**src/rtl/collision_arbiter_if.sv**
```systemverilog
`default_nettype none
// ----------------------------------------------------------------------------
// collision_arbiter_if
//   Request/write bus between border-collision units and the velocity bank.
//   Revision: 1.0
// ----------------------------------------------------------------------------
interface collision_arbiter_if #(
    parameter int NUM_BALLS = 4,
    parameter int VEL_W     = 11
);
    localparam int IDX_W = $clog2(NUM_BALLS);

    logic                          startOfFrame;
    logic [NUM_BALLS-1:0]          reqValid;
    logic [NUM_BALLS*VEL_W-1:0]    reqVelX;
    logic [NUM_BALLS*VEL_W-1:0]    reqVelY;
    logic                          wrEn;
    logic [IDX_W-1:0]              wrIdx;
    logic signed [VEL_W-1:0]       wrVelX;
    logic signed [VEL_W-1:0]       wrVelY;
    logic                          hitSound;
    logic                          busy;

    modport master (
        output startOfFrame, reqValid, reqVelX, reqVelY,
        input  wrEn, wrIdx, wrVelX, wrVelY, hitSound, busy
    );

    modport slave (
        input  startOfFrame, reqValid, reqVelX, reqVelY,
        output wrEn, wrIdx, wrVelX, wrVelY, hitSound, busy
    );
endinterface
`default_nettype wire

```
**src/rtl/collision_arbiter.sv**
```systemverilog
`default_nettype none
// ----------------------------------------------------------------------------
// collision_arbiter
//   Accepts one collision per ball per frame and serialises the velocity
//   updates round-robin onto the single velocity-bank write port.
//   Revision: 1.0
// ----------------------------------------------------------------------------
module collision_arbiter #(
    parameter int NUM_BALLS = 4,
    parameter int VEL_W     = 11
) (
    input  wire logic          clk,
    input  wire logic          resetN,
    collision_arbiter_if.slave bus
);
    localparam int IDX_W = $clog2(NUM_BALLS);

    typedef enum logic [0:0] {
        S_IDLE  = 1'b0,
        S_WRITE = 1'b1
    } state_t;

    state_t               r_state;
    state_t               w_next_state;
    logic                 w_do_grant;
    logic                 w_do_write;

    logic [NUM_BALLS-1:0] r_pend;
    logic [NUM_BALLS-1:0] r_lock;
    logic [NUM_BALLS-1:0] w_capture;
    logic [VEL_W-1:0]     r_slot_x [NUM_BALLS];
    logic [VEL_W-1:0]     r_slot_y [NUM_BALLS];

    logic [IDX_W-1:0]     r_ptr;
    logic [IDX_W-1:0]     r_grant_idx;
    logic [IDX_W-1:0]     w_rr_idx;
    logic                 w_rr_found;
    logic [IDX_W-1:0]     w_cand [NUM_BALLS];

    logic                 r_wr_en;
    logic                 r_hit;
    logic                 r_busy;
    logic [IDX_W-1:0]     r_wr_idx;
    logic [VEL_W-1:0]     r_wr_vel_x;
    logic [VEL_W-1:0]     r_wr_vel_y;

    // Candidate k is the k-th ball after the last one written, wrapping.
    generate
        for (genvar k = 0; k < NUM_BALLS; k++) begin : g_cand
            assign w_cand[k] = IDX_W'((int'(r_ptr) + k + 1) % NUM_BALLS);
        end
    endgenerate

    always_comb begin
        w_rr_idx   = r_ptr;
        w_rr_found = 1'b0;
        for (int k = 0; k < NUM_BALLS; k++) begin
            if (!w_rr_found && r_pend[w_cand[k]]) begin
                w_rr_found = 1'b1;
                w_rr_idx   = w_cand[k];
            end
        end
    end

    // A ball already pending or locked this frame keeps its latched request.
    assign w_capture = bus.reqValid & ~r_pend & ~r_lock;

    always_ff @(posedge clk or negedge resetN) begin
        if (!resetN) begin
            r_state <= S_IDLE;
        end else begin
            r_state <= w_next_state;
        end
    end

    always_comb begin
        w_next_state = r_state;
        w_do_grant   = 1'b0;
        w_do_write   = 1'b0;
        case (r_state)
            S_IDLE: begin
                if (w_rr_found) begin
                    w_do_grant   = 1'b1;
                    w_next_state = S_WRITE;
                end
            end
            S_WRITE: begin
                w_do_write   = 1'b1;
                w_next_state = S_IDLE;
            end
            default: begin
                w_next_state = S_IDLE;
            end
        endcase
    end

    always_ff @(posedge clk or negedge resetN) begin
        if (!resetN) begin
            r_pend <= '0;
            r_lock <= '0;
            for (int i = 0; i < NUM_BALLS; i++) begin
                r_slot_x[i] <= '0;
                r_slot_y[i] <= '0;
            end
        end else begin
            for (int i = 0; i < NUM_BALLS; i++) begin
                if (w_capture[i]) begin
                    r_pend[i]   <= 1'b1;
                    r_slot_x[i] <= bus.reqVelX[i*VEL_W +: VEL_W];
                    r_slot_y[i] <= bus.reqVelY[i*VEL_W +: VEL_W];
                end
            end
            if (w_do_write) begin
                r_pend[r_grant_idx] <= 1'b0;
                r_lock[r_grant_idx] <= 1'b1;
            end
            // Frame start wins over a lock set by a write on the same edge.
            if (bus.startOfFrame) begin
                r_lock <= '0;
            end
        end
    end

    always_ff @(posedge clk or negedge resetN) begin
        if (!resetN) begin
            r_ptr       <= IDX_W'(NUM_BALLS - 1);
            r_grant_idx <= '0;
            r_wr_en     <= 1'b0;
            r_hit       <= 1'b0;
            r_busy      <= 1'b0;
            r_wr_idx    <= '0;
            r_wr_vel_x  <= '0;
            r_wr_vel_y  <= '0;
        end else begin
            r_wr_en <= w_do_write;
            r_hit   <= w_do_write;
            r_busy  <= (|r_pend) || (r_state != S_IDLE);
            if (w_do_grant) begin
                r_grant_idx <= w_rr_idx;
            end
            if (w_do_write) begin
                r_wr_idx   <= r_grant_idx;
                r_wr_vel_x <= r_slot_x[r_grant_idx];
                r_wr_vel_y <= r_slot_y[r_grant_idx];
                r_ptr      <= r_grant_idx;
            end
        end
    end

    assign bus.wrEn     = r_wr_en;
    assign bus.hitSound = r_hit;
    assign bus.busy     = r_busy;
    assign bus.wrIdx    = r_wr_idx;
    assign bus.wrVelX   = r_wr_vel_x;
    assign bus.wrVelY   = r_wr_vel_y;
endmodule
`default_nettype wire

```
**src/flat_wrapper.sv**
```systemverilog
// flat-port wrapper written by rule: the top's interface ports become plain ports
module collision_arbiter_flat 
#(
    parameter int NUM_BALLS = 4,
    parameter int VEL_W     = 11
)
  (clk, resetN, bus_startOfFrame, bus_reqValid, bus_reqVelX, bus_reqVelY, bus_wrEn, bus_wrIdx, bus_wrVelX, bus_wrVelY, bus_hitSound, bus_busy);
  collision_arbiter_if #(.NUM_BALLS(NUM_BALLS), .VEL_W(VEL_W)) bus_i ();
  input  wire logic clk;
  input  wire logic resetN;
  input wire logic [$bits(bus_i.startOfFrame)-1:0] bus_startOfFrame;
  input wire logic [$bits(bus_i.reqValid)-1:0] bus_reqValid;
  input wire logic [$bits(bus_i.reqVelX)-1:0] bus_reqVelX;
  input wire logic [$bits(bus_i.reqVelY)-1:0] bus_reqVelY;
  output wire logic [$bits(bus_i.wrEn)-1:0] bus_wrEn;
  output wire logic [$bits(bus_i.wrIdx)-1:0] bus_wrIdx;
  output wire logic [$bits(bus_i.wrVelX)-1:0] bus_wrVelX;
  output wire logic [$bits(bus_i.wrVelY)-1:0] bus_wrVelY;
  output wire logic [$bits(bus_i.hitSound)-1:0] bus_hitSound;
  output wire logic [$bits(bus_i.busy)-1:0] bus_busy;
  assign bus_i.startOfFrame = bus_startOfFrame;
  assign bus_i.reqValid = bus_reqValid;
  assign bus_i.reqVelX = bus_reqVelX;
  assign bus_i.reqVelY = bus_reqVelY;
  assign bus_wrEn = bus_i.wrEn;
  assign bus_wrIdx = bus_i.wrIdx;
  assign bus_wrVelX = bus_i.wrVelX;
  assign bus_wrVelY = bus_i.wrVelY;
  assign bus_hitSound = bus_i.hitSound;
  assign bus_busy = bus_i.busy;
  collision_arbiter #(.NUM_BALLS(NUM_BALLS), .VEL_W(VEL_W)) u_core (.clk(clk), .resetN(resetN), .bus(bus_i));
endmodule
```
**config.mk**
```make
export PLATFORM = ihp-sg13g2
export DESIGN_NAME = collision_arbiter_flat
export DESIGN_NICKNAME = d
export VERILOG_FILES = /design/src/rtl/collision_arbiter_if.sv /design/src/rtl/collision_arbiter.sv /design/src/flat_wrapper.sv
export SDC_FILE = /design/constraint.sdc
export NUM_CORES = 1
export LEC_CHECK = 0
export BUFFER_PORTS_ARGS = -buffer_cell sg13g2_buf_4
export CAP_MARGIN = 20
export CORE_ASPECT_RATIO = 0.5
export CORE_MARGIN = 17
export CORE_UTILIZATION = 50
export DETAILED_ROUTE_END_ITERATION = 6
export GPL_TIMING_DRIVEN = 0
export PLACE_DENSITY = 0.82
export SLEW_MARGIN = 10
export SYNTH_ARGS = -nofsm -noshare
export SYNTH_HDL_FRONTEND = slang
export SYNTH_SLANG_ARGS = --single-unit
```
**constraint.sdc**
```tcl
create_clock -name clk -period 1.1 [get_ports clk]
set_input_delay 0.165 -clock clk [delete_from_list [all_inputs] [get_ports clk]]
set_output_delay 0.165 -clock clk [all_outputs]
set_load 0.1 [all_outputs]
```
**ihp-sg13g2_excerpts/config.mk**
```make
# From ihp-sg13g2/config.mk (excerpt)
# The design's config.mk overrides what is set with ?=.
export DONT_USE_CELLS += \
sg13g2_lgcp_1 \
sg13g2_sighold \
sg13g2_slgcp_1 \
sg13g2_dfrbp_2
export CORE_MARGIN ?= 17.5
export PLACE_DENSITY ?= 0.65
export MIN_ROUTING_LAYER    ?= Metal2
export MAX_ROUTING_LAYER    ?= Metal5
```
**ihp-sg13g2_excerpts/tech.lef**
```lef
# From ihp-sg13g2/lef/sg13g2_tech.lef (excerpt)
LAYER Metal2
  TYPE ROUTING ;
  DIRECTION VERTICAL ;
  PITCH 0.48 ;
  WIDTH 0.20 ;
END Metal2
LAYER Metal3
  TYPE ROUTING ;
  DIRECTION HORIZONTAL ;
  PITCH 0.42 ;
  WIDTH 0.20 ;
END Metal3
LAYER Metal4
  TYPE ROUTING ;
  DIRECTION VERTICAL ;
  PITCH 0.48 ;
  WIDTH 0.20 ;
END Metal4
LAYER Metal5
  TYPE ROUTING ;
  DIRECTION HORIZONTAL ;
  PITCH 0.42 ;
  WIDTH 0.20 ;
END Metal5
# From ihp-sg13g2/lef/sg13g2_stdcell.lef (excerpt)
SITE CoreSite
  CLASS CORE ;
  SIZE 0.48 BY 3.78 ;
END CoreSite
```
**ihp-sg13g2_excerpts/setRC.tcl**
```tcl
# From ihp-sg13g2/setRC.tcl (excerpt)
# Resistance in kohm and capacitance in pF, per um of wire. Final timing uses extracted values instead.
set_layer_rc -layer Metal2 -resistance 2.53519E-03 -capacitance 1.69121E-04
set_layer_rc -layer Metal3 -resistance 1.54329E-03 -capacitance 1.82832E-04
set_layer_rc -layer Metal4 -resistance 6.31424E-04 -capacitance 1.66454E-04
set_layer_rc -layer Metal5 -resistance 6.84051E-04 -capacitance 8.57431E-05
set_wire_rc -signal -resistance 2.07259E-03 -capacitance 1.73072E-04
set_wire_rc -clock -resistance 2.48603E-03 -capacitance 1.44812E-04
```
**ihp-sg13g2_excerpts/cells.lib**
```liberty
/* An excerpt, not the whole library; the values are those that the flow read. Cells: for some kinds
   of gate, the type with the most instances after synthesis of the first run. It also covers part
   of the worst setup path after synthesis of the first run. Delay tables are given for some arcs of
   that path, cut to the rows and columns near its slews and loads. Further tables are examples,
   with their first few index points only. Everything else is left out. */
/* ihp-sg13g2/lib/sg13g2_stdcell_typ_1p20V_25C.lib */
library (sg13g2_stdcell_typ_1p20V_25C) {
  delay_model : table_lookup;
  capacitive_load_unit (1,pf);
  leakage_power_unit : "1pW";
  time_unit : "1ns";
  voltage_unit : "1V";
  input_threshold_pct_fall : 50;
  input_threshold_pct_rise : 50;
  nom_temperature : 25;
  nom_voltage : 1.2;
  output_threshold_pct_fall : 50;
  output_threshold_pct_rise : 50;
  slew_lower_threshold_pct_fall : 20;
  slew_lower_threshold_pct_rise : 20;
  slew_upper_threshold_pct_fall : 80;
  slew_upper_threshold_pct_rise : 80;
  operating_conditions (sg13g2_stdcell_typ_1p20V_25C) {
    process : 1;
    temperature : 25;
    voltage : 1.2;
  }
  power_lut_template (POWER_7x7ds1) {
    variable_1 : input_transition_time;
    variable_2 : total_output_net_capacitance;
  }
  lu_table_template (TIMING_DELAY_7x7ds1) {
    variable_1 : input_net_transition;
    variable_2 : total_output_net_capacitance;
  }
  power_lut_template (passive_POWER_7x1ds1) {
    variable_1 : input_transition_time;
  }
  cell (sg13g2_buf_1) {
    area : 7.2576;
    pin (X) {
      direction : "output";
      function : "A";
      timing () {
        related_pin : "A";
        timing_sense : positive_unate;
        timing_type : combinational;
        cell_rise (TIMING_DELAY_7x7ds1) {
          index_1 ("0.3294, 0.6408");
          index_2 ("0.0648, 0.108");
          values ( \
            "0.317797, 0.437829", \
            "0.363637, 0.483223" \
          );
        }
      }
    }
    pin (A) {
      direction : "input";
      capacitance : 0.00226339;
    }
  }
  cell (sg13g2_buf_8) {
    area : 23.5872;
    cell_leakage_power : 692.69;
    pin (X) {
      direction : "output";
      function : "A";
    }
    pin (A) {
      direction : "input";
      capacitance : 0.00856578;
    }
  }
  cell (sg13g2_dfrbpq_1) {
    area : 48.9888;
    cell_leakage_power : 510.516;
    pin (Q) {
      direction : "output";
      function : "IQ";
      timing () {
        related_pin : "CLK";
        timing_sense : non_unate;
        timing_type : rising_edge;
        cell_rise (TIMING_DELAY_7x7ds1) {
          index_1 ("0.0186, 0.0966");
          index_2 ("0.0648, 0.108");
          values ( \
            "0.336742, 0.456284", \
            "0.374646, 0.494267" \
          );
        }
      }
    }
    pin (CLK) {
      direction : "input";
      capacitance : 0.00276968;
      internal_power () {
        rise_power (passive_POWER_7x1ds1) {
          index_1 ("0.0186, 0.0966");
          values ( \
            "0.0110468, 0.0106605" \
          );
        }
      }
    }
    pin (D) {
      direction : "input";
      capacitance : 0.00141962;
    }
    pin (RESET_B) {
      direction : "input";
      capacitance : 0.00508666;
    }
    ff (IQ,IQN) {
      clear : "RESET_B'";
      clocked_on : "CLK";
      next_state : "D";
    }
  }
  cell (sg13g2_mux2_1) {
    area : 18.144;
    cell_leakage_power : 246.339;
    pin (X) {
      direction : "output";
      function : "(!S*A0)+(S*A1)";
      internal_power () {
        related_pin : "S";
        rise_power (POWER_7x7ds1) {
          index_1 ("0.0186, 0.0966, 0.174");
          index_2 ("0.001, 0.0234");
          values ( \
            "0.00907677, 0.00945737", \
            "0.00898543, 0.00934673", \
            "0.00895423, 0.00924473" \
          );
        }
      }
    }
    pin (A0) {
      direction : "input";
      capacitance : 0.00278055;
    }
    pin (A1) {
      direction : "input";
      capacitance : 0.00288461;
    }
    pin (S) {
      direction : "input";
      capacitance : 0.00505031;
    }
  }
  cell (sg13g2_nor2_1) {
    area : 7.2576;
    cell_leakage_power : 82.9235;
    pin (Y) {
      direction : "output";
      function : "!(A+B)";
    }
    pin (A) {
      direction : "input";
      capacitance : 0.00304068;
    }
    pin (B) {
      direction : "input";
      capacitance : 0.00291906;
    }
  }
}
```
======== Word level (Yosys, flattened, before mapping) ========
Cells that the tools add are included.
W data, S select, Z words.
cells by class
  add/sub/neg operators ................... 6
  $mul .................................... 0
  divide/modulo/power cells ............... 0
  order comparisons ....................... 7
  equal/unequal tests ..................... 0
  shifts and indexed selects .............. 0
  muxes and demuxes ....................... 35
  bitwise gates (word level) .............. 9
  reduce and logical (&&, ||, !) cells .... 10
operators by type and width
  operator               number
  $bmux W11 S2           2
  $mux W11               4
  $mux W1                16
  $lt A2 B3 Y1 const B   5
  $and A4 B4 Y4          3
  $mux W4                3
  $not A4 Y4             3
  $add A2 B2 Y2 const B  5
  $bmux W1 S2            4
  $mux W2                4
  $logic_and A1 B1 Y1    4
  $or A4 B4 Y4           1
  $reduce_or A4 Y1       1
  $ge A3 B3 Y1 const B   1
  $logic_not A1 Y1       3
  $not A2 Y3             1
  $add A2 B1 Y2 const B  1
  $demux W1 S2           1
  $ge A2 B1 Y1 const B   1
  $pmux W1 S2            1
  $reduce_bool A2 Y1     1
  $logic_or A1 B1 Y1     1
  $not A1 Y1             1
storage, ports and cells
  register bits after elaboration ......... 127
  bits in latches ......................... 0
  RAM bits ................................ 0
  memory bits (read-only) ................. 0
  bits of input ports ..................... 95
  output and inout port bits .............. 27
  logic and storage cells ................. 85
  memories ................................ 0

======== Longest topological paths before layout ========
Gate-level depths: netlist of the first run.
  depth after elaboration ................. 15
  gate-level depth with buffers ........... 6
  depth with buffers taken out ............ 4

======== Worst setup path after synthesis of the first run ========
No wires, ideal clock.
  path kind ............................... register to output
  start point ............................. register u_core.r_wr_en (netlist: u_core.bus.wrEn)
  end point ............................... output bus_wrEn
  arrival ................................. 0.860 ns
  required time ........................... 0.935 ns
  setup slack ............................. 0.075 ns
  cell stages (with the launch flop) ...... 2
  buffers on the path ..................... 1
  cell sequence ........................... dfrbpq_1 buf_1
RTL lines
  what                      RTL line                  source
  start: declaration        collision_arbiter.sv:40   logic r_wr_en;
  start signal: assignment  collision_arbiter.sv:135  r_wr_en <= w_do_write;
  end: declaration          flat_wrapper.sv:15        output wire logic [$bits(bus_i.wrEn)-1:0] bus_wrEn;
No word-level cell between the ends.

======== Worst setup path in the final report of the first run ========
  start point ............................. input bus_reqValid[1]
  end point ............................... register u_core.r_slot_y[29] (netlist bit)
on the way
  word-level cells in the longest chain between the ends .. 2
RTL lines
  what                            RTL line                  source
  start: declaration              flat_wrapper.sv:12        input wire logic [$bits(bus_i.reqValid)-1:0] bus_reqValid;
  $and A4 B4 Y4 (2 in a row)      collision_arbiter.sv:66   assign w_capture = bus.reqValid & ~r_pend & ~r_lock;
  end signal: indexed assignment  collision_arbiter.sv:110  r_slot_y[i] <= bus.reqVelY[i*VEL_W +: VEL_W];
  end: declaration                collision_arbiter.sv:32   logic [VEL_W-1:0] r_slot_y [NUM_BALLS];
Every way passes these cells.
A chain may end at the register's enable or synchronous reset.

======== Use of the excerpt's cells after synthesis of the first run ========
instances and area
  library cell      number  area of all instances (µm²)
  dfrbpq_1          127     6221.6
  mux2_1            107     1941.4
  buf_8             11      259.5
  nor2_1            9       65.3
  buf_1             1       7.3
  other types (19)  75      1480.5
  all cells         330     9975.5

======== Slew, load and delay along the worst setup path after synthesis of the first run ========
No wires, ideal clock.
start of the path
  path kind ............................... register to output
  clock arrival at the launching flip-flop .. 0.0000 ns
arcs
  library cell  timing arc  edges       input slew (ns)  load (pF)  cell delay (ns)
  dfrbpq_1      CLK->Q      rise->rise  0.0000           0.1023     0.4314
  buf_1         A->X        rise->rise  0.4194           0.1000     0.4287
at the end point
  arrival ................................. 0.8602 ns
  required time ........................... 0.9350 ns
  setup slack ............................. 0.0748 ns

==> reports/qor.yml, run 1 <==
status: "complete, but fails checks"
failed_checks: "max-fanout violations, negative setup slack"
firstDrtPassIters: 5
numCtsBuffers: 49
grt_max_degree: 17
p_seq_share_pct: 42.9
overflow: 0
p_leak_nw: 431
fin_cells: 630
hold-worst-slack_ns: 0.0206
die_area_um2: 31300
gp_congestion: 0.489
cap_viol_max_count: 0
hold_path.class: "in -> reg"
ys_types: 24
area_delta_synth_final_pct: 50.8
powerDensity_nw_per_um2: 1620
drv_fanout: 1
portBuffers: 121
ctsRootBufferMaster: "buf_8"
fin_ws_ns: -0.00163
preCtsSetupSlack_ns: -0.382
post-route-min-period_ns: 1.10
grt_util_all_layers_pct: 9.76
ys_warn_count: 1
worst_slew_pin_slew_ns: 0.258
synth-seq-cells: 127
clk_latency_ns: 0.36
top_usage_layer: "Metal2"
io_pins: 122
skew_ns: 0.00757
internal-power_mw: 17.9
regArea_um2: 6220
wl_per_cell_um: 40.1
postRouteAntennaNets: 0
grtUsagemetal4_pct: 0
synth_fp_nets: 425
place_inst: 489
drive_gt1_share_pct: 35.4
nFillCells: 569
synthCells: 330
syn_area_per_cell_um2: 30.2
drc: 0
synth_seq_area_share_pct: 62.4
num_rows: 25
slew_headroom_pct: 89.7
finish.utilization_pct: 79.9
clock_sinks: 127
antenna_found_initial: 0
avgViaCountPerCell: 6.47
nets: 726
wl_mm: 25.2
combPwrFrac_pct: 32.2
criticalPathCategory: "in -> reg"
dr_total_vias: 4075
slew_violations: 0
antenna_cells: 0
setup_viol: 1
die_h_um: 134
cp_data_required_time_ns: 1.34
power.share.clock_pct: 24.9
cts.reportedPaths.clkPinSlew_ns: 0.02
cts_tree: "built"
initial_core_util_pct: 53.0
startpoint_type: "primary input"
vdd_drop_max_uv: 30900
crit_path_end_kind: "flop"
grt_use_metal3_pct: 13.7
drt_iter0_markers: 318
die_w_um: 234
cts.path.max_buffers: 3
hold_viol: 0
switching_share_pct: 26.6
use_metal2_pct: 27.0
fmax_mhz: 908
path_max_fanout: 8
switching_power_mw: 6.48
grt_first_pass_wirelength_mm: 34.0
dp_hpwl_mm: 14.8
cp.arrival_ns: 1.34
core-area_um2: 18800
cts.htree.levels: 5
fin_crit_sh_pct: 100
tap_cells: 0
multi_input_comb_area_um2: 3310
synthesis.area_um2: 9980
grt_pass1_vias: 4241
-- cell usage after synthesis (all sizes together) --
| master | n | area share (%) |
|---|---|---|
| dfrbpq | 127 | 62 |
| mux2 | 113 | 21 |
| mux4 | 22 | 8.4 |
| buf | 21 | 4.1 |
| nor2 | 14 | 1.2 |
| inv | 7 | 0.38 |
| a21oi | 6 | 0.55 |
| nand2b | 4 | 0.58 |
| nand2 | 3 | 0.22 |
| o21ai | 3 | 0.27 |
| a221oi | 2 | 0.29 |
| a22oi | 2 | 0.22 |
| a21o | 1 | 0.13 |
| and2 | 1 | 0.091 |
| nor2b | 1 | 0.13 |
| nor3 | 1 | 0.091 |
| nor4 | 1 | 0.22 |
| or3 | 1 | 0.13 |
-- worst max-delay path, cell delays in order --
cell	delay, ns
dlygate4sd3_1	0.37
buf_4	0.10
nand2b_2	0.08
nor2_2	0.18
buf_8	0.13
buf_4	0.14
mux2_1	0.19
-- per-stage QoR --
step                total power, mW  setup TNS (ns)  cell area [um2]
floorplan                      15.6               0             9980
global placement               17.2          -12.35            11700
detailed placement             17.5          -12.51            12000
CTS                            23.8               0            14800
global route                   25.1          -0.575            15000
finish                         24.4        -0.00163            15000
-- cells in the final DEF (no fill, tap or decap) --
cell,netlist,layout
buf_4,4,134
dfrbpq_1,127,127
mux2_1,107,107
dlygate4sd3_1,0,84
buf_8,11,46
buf_1,1,30
mux4_1,22,22
buf_16,1,17
buf_2,4,9
nor2_1,9,9
inv_1,7,8
a21oi_1,6,6
mux2_2,6,6
nor2_2,5,5
nand2b_2,4,4
nand2_1,3,3
o21ai_1,3,3
a22oi_1,2,2
a221oi_1,2,2
and2_1,1,1
nor2b_2,1,1
nor3_1,1,1
nor4_2,1,1
a21o_1,1,1
or3_1,1,1
-- area by class of cell --
| class | instances | share of cell area [%] |
|---|---|---|
| sequential | 127 | 41.3 |
| clock buffer | 49 | 10.0 |
| timing repair buffer | 250 | 23.7 |
| buffer | 21 | 2.70 |
| inverter | 7 | 0.253 |
| clock inverter | 1 | 0.0362 |
| multi-input combinational | 175 | 22.0 |
-- metal layers --
layer	routed length [um]	vias up	share of wire [%]
Metal4	1350	0	5.3
Metal2	14400	1976	57
Metal3	9530	157	38
Metal5	0	-	0
Metal1	-	1942	-
-- cells by family after synthesis --
| group | Yosys count | synth area share [%] |
|---|---|---|
| compound gates | 14 | 1.45 |
| flops | 127 | 62.4 |
| simple gates | 26 | 2.66 |
| mux | 135 | 29.1 |
| buf+inv | 28 | 4.46 |
-- power groups by stage --
stage / clock [mW] / sequential (mW) / combinational [mW]
after CTS: 6.01 / 10.3 / 7.49
after global placement: 0 / 10.3 / 6.96
after global routing: 6.30 / 10.6 / 8.22
after detailed placement: 0 / 10.3 / 7.22
final: 6.07 / 10.4 / 7.86
after floorplan: 0 / 11.6 / 4.03
-- worst paths after layout --
kind	to	slack (ns)	cells after the start	startpoint
worst max-delay path	u_core.r_slot_y[29]	-0.002	7	bus_reqValid[1]
worst min-delay path	u_core.r_slot_y[27]	0.02	2	bus_reqVelY[16]
worst max register to register	u_core.r_slot_y[29]	-0.002	5	u_core.r_lock[1]
worst min register to register	u_core.bus.wrEn	0.23	0	u_core.r_state
max in group asynchronous	u_core.r_slot_x[10]	0.19	5	resetN
min in group asynchronous	u_core.r_ptr[1]	0.14	2	resetN
-- timing repair --
item                       CTS  global route
hold endpoints to repair    79             8
setup buffers                0             7
hold buffers                76             8
pin swaps                    0             4
setup endpoints to repair   89            73
gates resized for setup     19            10
-- registers in the layout, summed over array words and instances (netlist names) --
register and flops:
u_core.r_slot_x 44, u_core.r_slot_y 44, u_core.bus.wrVelX 11, u_core.bus.wrVelY 11
u_core.r_lock 4, u_core.r_pend 4, u_core.bus.wrIdx 2, u_core.r_grant_idx 2
u_core.r_ptr 2, u_core.bus.busy 1, u_core.bus.wrEn 1, u_core.r_state 1
Power figures use the tool's default switching activity.
==> inputs of run 2 (changes only) <==
Settings changed: PLACE_DENSITY 0.82 to unset, PLACE_DENSITY_LB_ADDON set to 0.08.
==> run 2 against run 1 <==
Sequential share of layout area shrank 0.13 points. Critical path depth unchanged. Global-route usage decreased by 0.075 points. Largest cell class unchanged. The flow finishes with violations (max-fanout violations). Largest power group unchanged. Die area did not move. Clock power hardly changed. Final cell count is 0.32% higher. Critical endpoint is now u_core.r_slot_x[7]. Register-to-register slack improved by 0.06 ns. Setup slack better by 0.042 ns.
==> reports/qor.yml, run 2 (synthesized netlist as in run 1, its figures left out) <==
firstDrtPassIters: 4  # was 5
fin_cells: 632  # was 630
overflow: 0  # unchanged
die_area_um2: 31300  # unchanged
p_leak_nw: 424  # was 431 nW
clock_sinks: 127  # unchanged
dp_hpwl_mm: 16.1  # was 14.8 mm
gp_congestion: 0.554  # was 0.489
grt_pass1_vias: 4321  # was 4241
vdd_drop_max_uv: 40800  # was 30900 uV
ctsRootBufferMaster: "buf_8"  # unchanged
fin_crit_sh_pct: 96.3  # was 100%
drc: 0  # unchanged
initial_core_util_pct: 53.0  # unchanged
die_h_um: 134  # unchanged
clk_latency_ns: 0.36  # about the same
place_inst: 489  # unchanged
worst_r2r_path_depth: 5  # unchanged
use_metal2_pct: 24.6  # was 27.0%
final_common_cell: "buf_4"  # unchanged
grt_first_pass_wirelength_mm: 33.6  # was 34.0 mm
area_delta_synth_final_pct: 51.3  # was 50.8%
drive_gt1_share_pct: 35.3  # was 35.4%
tap_cells: 0  # unchanged
cp_data_required_time_ns: 1.34  # about the same
io_pins: 122  # unchanged
post-route-min-period_ns: 1.06  # was 1.10 ns
grt_setup_unrepaired: "false"
wl_mm: 22.4  # was 25.2 mm
grt_max_degree: 17  # unchanged
top_usage_layer: "Metal2"  # unchanged
numCtsBuffers: 49  # unchanged
criticalPathCategory: "in -> reg"  # unchanged
reg.largest.list: "u_core.r_slot_x (44), u_core.r_slot_y (44)"  # unchanged
grt_use_metal3_pct: 15.2  # was 13.7%
avgViaCountPerCell: 5.92  # was 6.47
num_rows: 25  # unchanged
worst_slew_pin_slew_ns: 0.255  # was 0.258 ns
layout_common_cells: "buf_4, dfrbpq_1, mux2_1"  # unchanged
antenna_found_initial: 0  # unchanged
slew_headroom_pct: 89.8  # was 89.7%
drt_iter0_markers: 218  # was 318
hold_path.class: "in -> reg"  # unchanged
cts_tree: "built"  # unchanged
fmax_mhz: 944  # was 908 MHz
core-area_um2: 18800  # unchanged
cp_slowest_cell: "dlygate4sd3_1"  # unchanged
startpoint_type: "primary input"  # unchanged
skew_ns: 0.00565  # was 0.00757 ns
powerDensity_nw_per_um2: 1590  # was 1620 nW/um2
status: "complete, but fails checks"  # unchanged
drv_fanout: 1  # unchanged
dr_wl_metal3_mm: 9.44  # was 9.53 mm
crit_path_end_kind: "flop"  # unchanged
postRouteAntennaNets: 0  # unchanged
cts.path.max_buffers: 3  # unchanged
cap_viol_max_count: 0  # unchanged
portBuffers: 121  # unchanged
grt_util_all_layers_pct: 9.69  # was 9.76%
die_w_um: 234  # unchanged
routedLengthmetal2_mm: 12.7  # was 14.4 mm
cts.reportedPaths.clkPinSlew_ns: 0.02  # about the same
crit_path_max_incr_delay_ns: 0.36  # was 0.37 ns
cp.arrival_ns: 1.30  # was 1.34 ns
hold_viol: 0  # unchanged
grtUsagemetal4_pct: 0.186  # was 0%
min_path_cells: 2  # unchanged
path_max_fanout: 8  # unchanged
slew_violations: 0  # unchanged
antenna_cells: 0  # unchanged
cts.htree.levels: 5  # unchanged
nets: 728  # was 726
failed_checks: "max-fanout violations"  # was max-fanout violations, negative setup slack
dr_total_vias: 3740  # was 4075
finish.utilization_pct: 80.2  # was 79.9%
setup_viol: 0  # was 1
wl_per_cell_um: 35.5  # was 40.1 um
crit_chain: "dlygate4sd3_1, buf_4, nand2b_2, nor2_2, buf_8, buf_2, mux2_1"  # was dlygate4sd3_1, buf_4, nand2b_2, nor2_2, buf_8, buf_4, mux2_1
wl_metal4_um: 269  # was 1.35 mm
-- run 2: cell types whose count changed in the layout (fill, tap and decap cells not counted), sizes merged --
cell         change
dlygate4sd3      +3
buf              -1
-- run 2: path summary, 6_finish.rpt --
path | start | endpoint | slack [ns]
max in group asynchronous | resetN | u_core.r_slot_y[5] | 0.19
setup reg to reg | u_core.r_lock[3] | u_core.r_slot_x[7] | 0.06
min in group asynchronous | resetN | u_core.r_slot_y[35] | 0.29
setup / recovery | bus_reqValid[3] | u_core.r_slot_x[7] | 0.04
hold reg to reg | u_core.r_state | u_core.bus.wrEn | 0.22
hold / removal | bus_reqVelY[3] | u_core.r_slot_y[36] | 0.02
-- run 2: area by class of cell --
cell class | instances | area, um2
repair buffers | 252 | 3610
fillers | 584 | 3730
flip-flops and latches | 127 | 6220
plain buffers | 21 | 406
inverters | 7 | 38.1
clock inverters | 1 | 5.44
clock buffers | 49 | 1500
multi-input cells | 175 | 3310
-- run 2: critical path, delay by kind of cell --
family,cells,cell delay [ns]
buffers and inverters,4,0.74
multiplexers,1,0.20
AND/OR/NAND/NOR,2,0.20
-- run 2: repair_timing --
action | in CTS | in global routing
hold buffers | 84 | 3
endpoints found under the setup margin | 89 | 48
pin swaps | 2 | 2
setup buffers | 2 | 4
endpoints found under the hold margin | 87 | 3
gates resized for setup | 19 | 11
-- run 2: report_power, final --
part	switching (mW)	internal (mW)
clock	1.76	4.30
sequential	0.847	9.48
combinational	3.55	4.10
-- run 2: metal layers --
metal | up-vias | share of wire (%)
Metal1 | 1947 | -
Metal2 | 1757 | 57
Metal3 | 36 | 42
Metal4 | 0 | 1.2
Metal5 | - | 0
-- run 2: metrics by stage --
step	hold slack, ns	TNS, ns	power (mW)	setup slack [ns]	instance area, um2
floorplan	0.204	0	15.6	0.0748	9980
global placement	0.207	-6.86	17.2	-0.0813	11700
detailed placement	0.214	-21.34	17.6	-0.436	12000
CTS	0.00203	0	23.9	0.00538	15000
global route	0.000521	0	24.9	0.0000666	15100
finish	0.0168	0	24.0	0.0403	15100
==> inputs of run 3 (changes only) <==
Settings changed: CTS_BUF_LIST set to sg13g2_buf_4 sg13g2_buf_8.
==> run 3 against run 2 <==
The run still ends with max-fanout violations unresolved. Final cell count is 14% lower. Critical path depth is 2 lower. First-iteration DRC count is 11% lower. Sequential cell count stayed put. Via count is 8.6% lower. Cell area is 12% lower. Combinational power is 3.0% lower. Clock skew is 0.0015 ns higher. Core utilization is 9.3 points lower. Highest routed layer unchanged.
==> reports/qor.yml, run 3 (synthesized netlist as in run 1, its figures left out) <==
status: "complete, but fails checks"  # unchanged
failed_checks: "max-fanout violations"  # unchanged
crit_buf_inv: 3  # was 4
grt_max_degree: 17  # unchanged
internal-power_mw: 16.7  # was 17.9 mW
fin_crit_sh_pct: 94.4  # was 96.3%
avgViaCountPerCell: 6.26  # was 5.92
die_h_um: 134  # unchanged
cts.path.max_buffers: 3  # unchanged
firstDrtPassIters: 4  # unchanged
core-area_um2: 18800  # unchanged
skew_ns: 0.00716  # was 0.00565 ns
worstHoldStart: "bus_reqVelY[17]"  # was bus_reqVelY[3]
antenna_cells: 0  # unchanged
numCtsBuffers: 49  # unchanged
antenna_found_initial: 0  # unchanged
criticalPathCategory: "reg -> reg"  # was in -> reg
drive_gt1_share_pct: 41.0  # was 35.3%
post-route-min-period_ns: 1.04  # was 1.06 ns
path_max_fanout: 8  # unchanged
crit_path_max_incr_delay_ns: 0.25  # was 0.36 ns
tap_cells: 0  # unchanged
worst_slew_pin_slew_ns: 0.246  # was 0.255 ns
cts_tree: "built"  # unchanged
cts.reportedPaths.clkPinSlew_ns: 0.02  # about the same
area_delta_synth_final_pct: 33.7  # was 51.3%
final_common_cell: "buf_4"  # unchanged
crit_path_end_kind: "flop"  # unchanged
cp_slowest_cell: "mux4_1"  # was dlygate4sd3_1
switching_share_pct: 26.0  # was 25.6%
min_path_cells: 2  # unchanged
finish.utilization_pct: 70.8  # was 80.2%
cp.arrival_ns: 1.21  # was 1.30 ns
crit_chain: "buf_8, buf_16, buf_4, mux4_1, mux2_1"  # was dlygate4sd3_1, buf_4, nand2b_2, nor2_2, buf_8, buf_2, mux2_1
clk_latency_ns: 0.30  # was 0.36 ns
cap_viol_max_count: 0  # unchanged
clock_sinks: 127  # unchanged
initial_core_util_pct: 53.0  # unchanged
r2r_slack_ns: 0.06  # about the same
power.share.clock_pct: 21.2  # was 25.2%
overflow: 0  # unchanged
cp_data_required_time_ns: 1.27  # was 1.34 ns
hold_path.class: "in -> reg"  # unchanged
r2r_end: "u_core.bus.wrVelY[3]"  # was u_core.r_slot_x[7]
num_rows: 25  # unchanged
power_mw: 22.5  # was 24.0 mW
gp_congestion: 0.554  # unchanged
setup_viol: 0  # unchanged
die_area_um2: 31300  # unchanged
die_w_um: 234  # unchanged
p_seq_share_pct: 45.8  # was 43.0%
grt_setup_unrepaired: "false"  # unchanged
grt_first_pass_wirelength_mm: 30.9  # was 33.6 mm
powerDensity_nw_per_um2: 1690  # was 1590 nW/um2
holdPathEnd: "u_core.r_slot_y[28]"  # was u_core.r_slot_y[36]
io_pins: 122  # unchanged
p_leak_nw: 484  # was 424 nW
grt_util_all_layers_pct: 9.01  # was 9.69%
wl_per_cell_um: 38.5  # was 35.5 um
slew_headroom_pct: 90.2  # was 89.8%
combPwrFrac_pct: 32.9  # was 31.8%
layout_common_cells: "buf_4, dfrbpq_1, mux2_1"  # unchanged
dr_total_vias: 3419  # was 3740
portBuffers: 121  # unchanged
slew_violations: 0  # unchanged
reg.largest.list: "u_core.r_slot_x (44), u_core.r_slot_y (44)"  # unchanged
vdd_drop_max_uv: 24500  # was 40800 uV
tns_ns: 0  # unchanged
drt_iter0_markers: 194  # was 218
hold_viol: 0  # unchanged
grt_pass1_vias: 3954  # was 4321
startpoint_type: "flop"  # was primary input
critPathTopFamily: "multiplexers"  # was buffers and inverters
drc: 0  # unchanged
ctsRootBufferMaster: "buf_8"  # unchanged
worst_r2r_path_depth: 5  # unchanged
dp_hpwl_mm: 16.1  # unchanged
nets: 642  # was 728
fmax_mhz: 963  # was 944 MHz
r2r-start: "u_core.r_grant_idx[1]"  # was u_core.r_lock[3]
switching_power_mw: 5.87  # was 6.15 mW
postRouteAntennaNets: 0  # unchanged
drv_fanout: 1  # unchanged
wl_mm: 21.0  # was 22.4 mm
cts.htree.levels: 5  # unchanged
## run 3: cell types whose count changed in the layout (fill, tap and decap cells not counted)
cell,before,now
buf_1,29,28
buf_16,17,1
buf_2,8,9
buf_4,135,136
buf_8,46,61
dlygate4sd3_1,87,1
## run 3: worst max path at each step
stage	from	end	slack [ns]	cells after the start
floorplan	u_core.bus.wrEn	bus_wrEn	0.07	1
global placement	resetN	u_core.bus.wrVelX[4]	-0.08	1
detailed placement	u_core.r_grant_idx[0]	u_core.bus.wrVelY[6]	-0.44	6
CTS	u_core.r_grant_idx[0]	u_core.bus.wrVelY[6]	0.005	6
global route	u_core.r_lock[3]	u_core.r_slot_y[3]	0.004	6
finish	u_core.r_grant_idx[1]	u_core.bus.wrVelY[3]	0.06	5
## run 3: metrics by stage
stage	setup slack, ns	hold WS (ns)	cells	cell area, um2
after global placement	-0.0813	0.207	451	11700
after detailed placement	-0.436	0.214	489	12000
after floorplan	0.0748	0.204	330	9980
after global routing	0.00418	0.0376	546	13300
final	0.0612	0.0599	546	13300
after CTS	0.00532	0.0461	544	13300
## run 3: final cells by class
class	instances	area [um2]
Inverter	7	38.1
Fill cell	740	5490
Multi-Input combinational cell	175	3310
Timing Repair Buffer	166	2200
Clock buffer	49	1160
Sequential cell	127	6220
Clock inverter	1	5.44
Buffer	21	406
## run 3: what timing repair did
| item | 4_1_cts | 5_1_grt |
|---|---|---|
| gates resized for setup | 20 | 9 |
| setup buffers | 4 | 2 |
| setup endpoints to repair | 89 | 42 |
| pin swaps | 3 | 1 |
| hold buffers | 1 | 0 |
| hold endpoints to repair | 1 | 0 |
## run 3: routing by layer
layer	wire length, um	share of wire [%]	global-route usage [%]
Metal3	9180	44	14.6
Metal2	11600	55	22.4
Metal5	0	0	0
Metal4	209	0.99	0
## run 3: power by group through the flow
stage | logic, mW | registers (mW) | clock network [mW]
finish | 7.42 | 10.3 | 4.79
global route | 7.80 | 10.5 | 5.05
floorplan | 4.03 | 11.6 | 0
global placement | 6.99 | 10.2 | 0
detailed placement | 7.27 | 10.4 | 0
CTS | 7.39 | 10.3 | 4.80
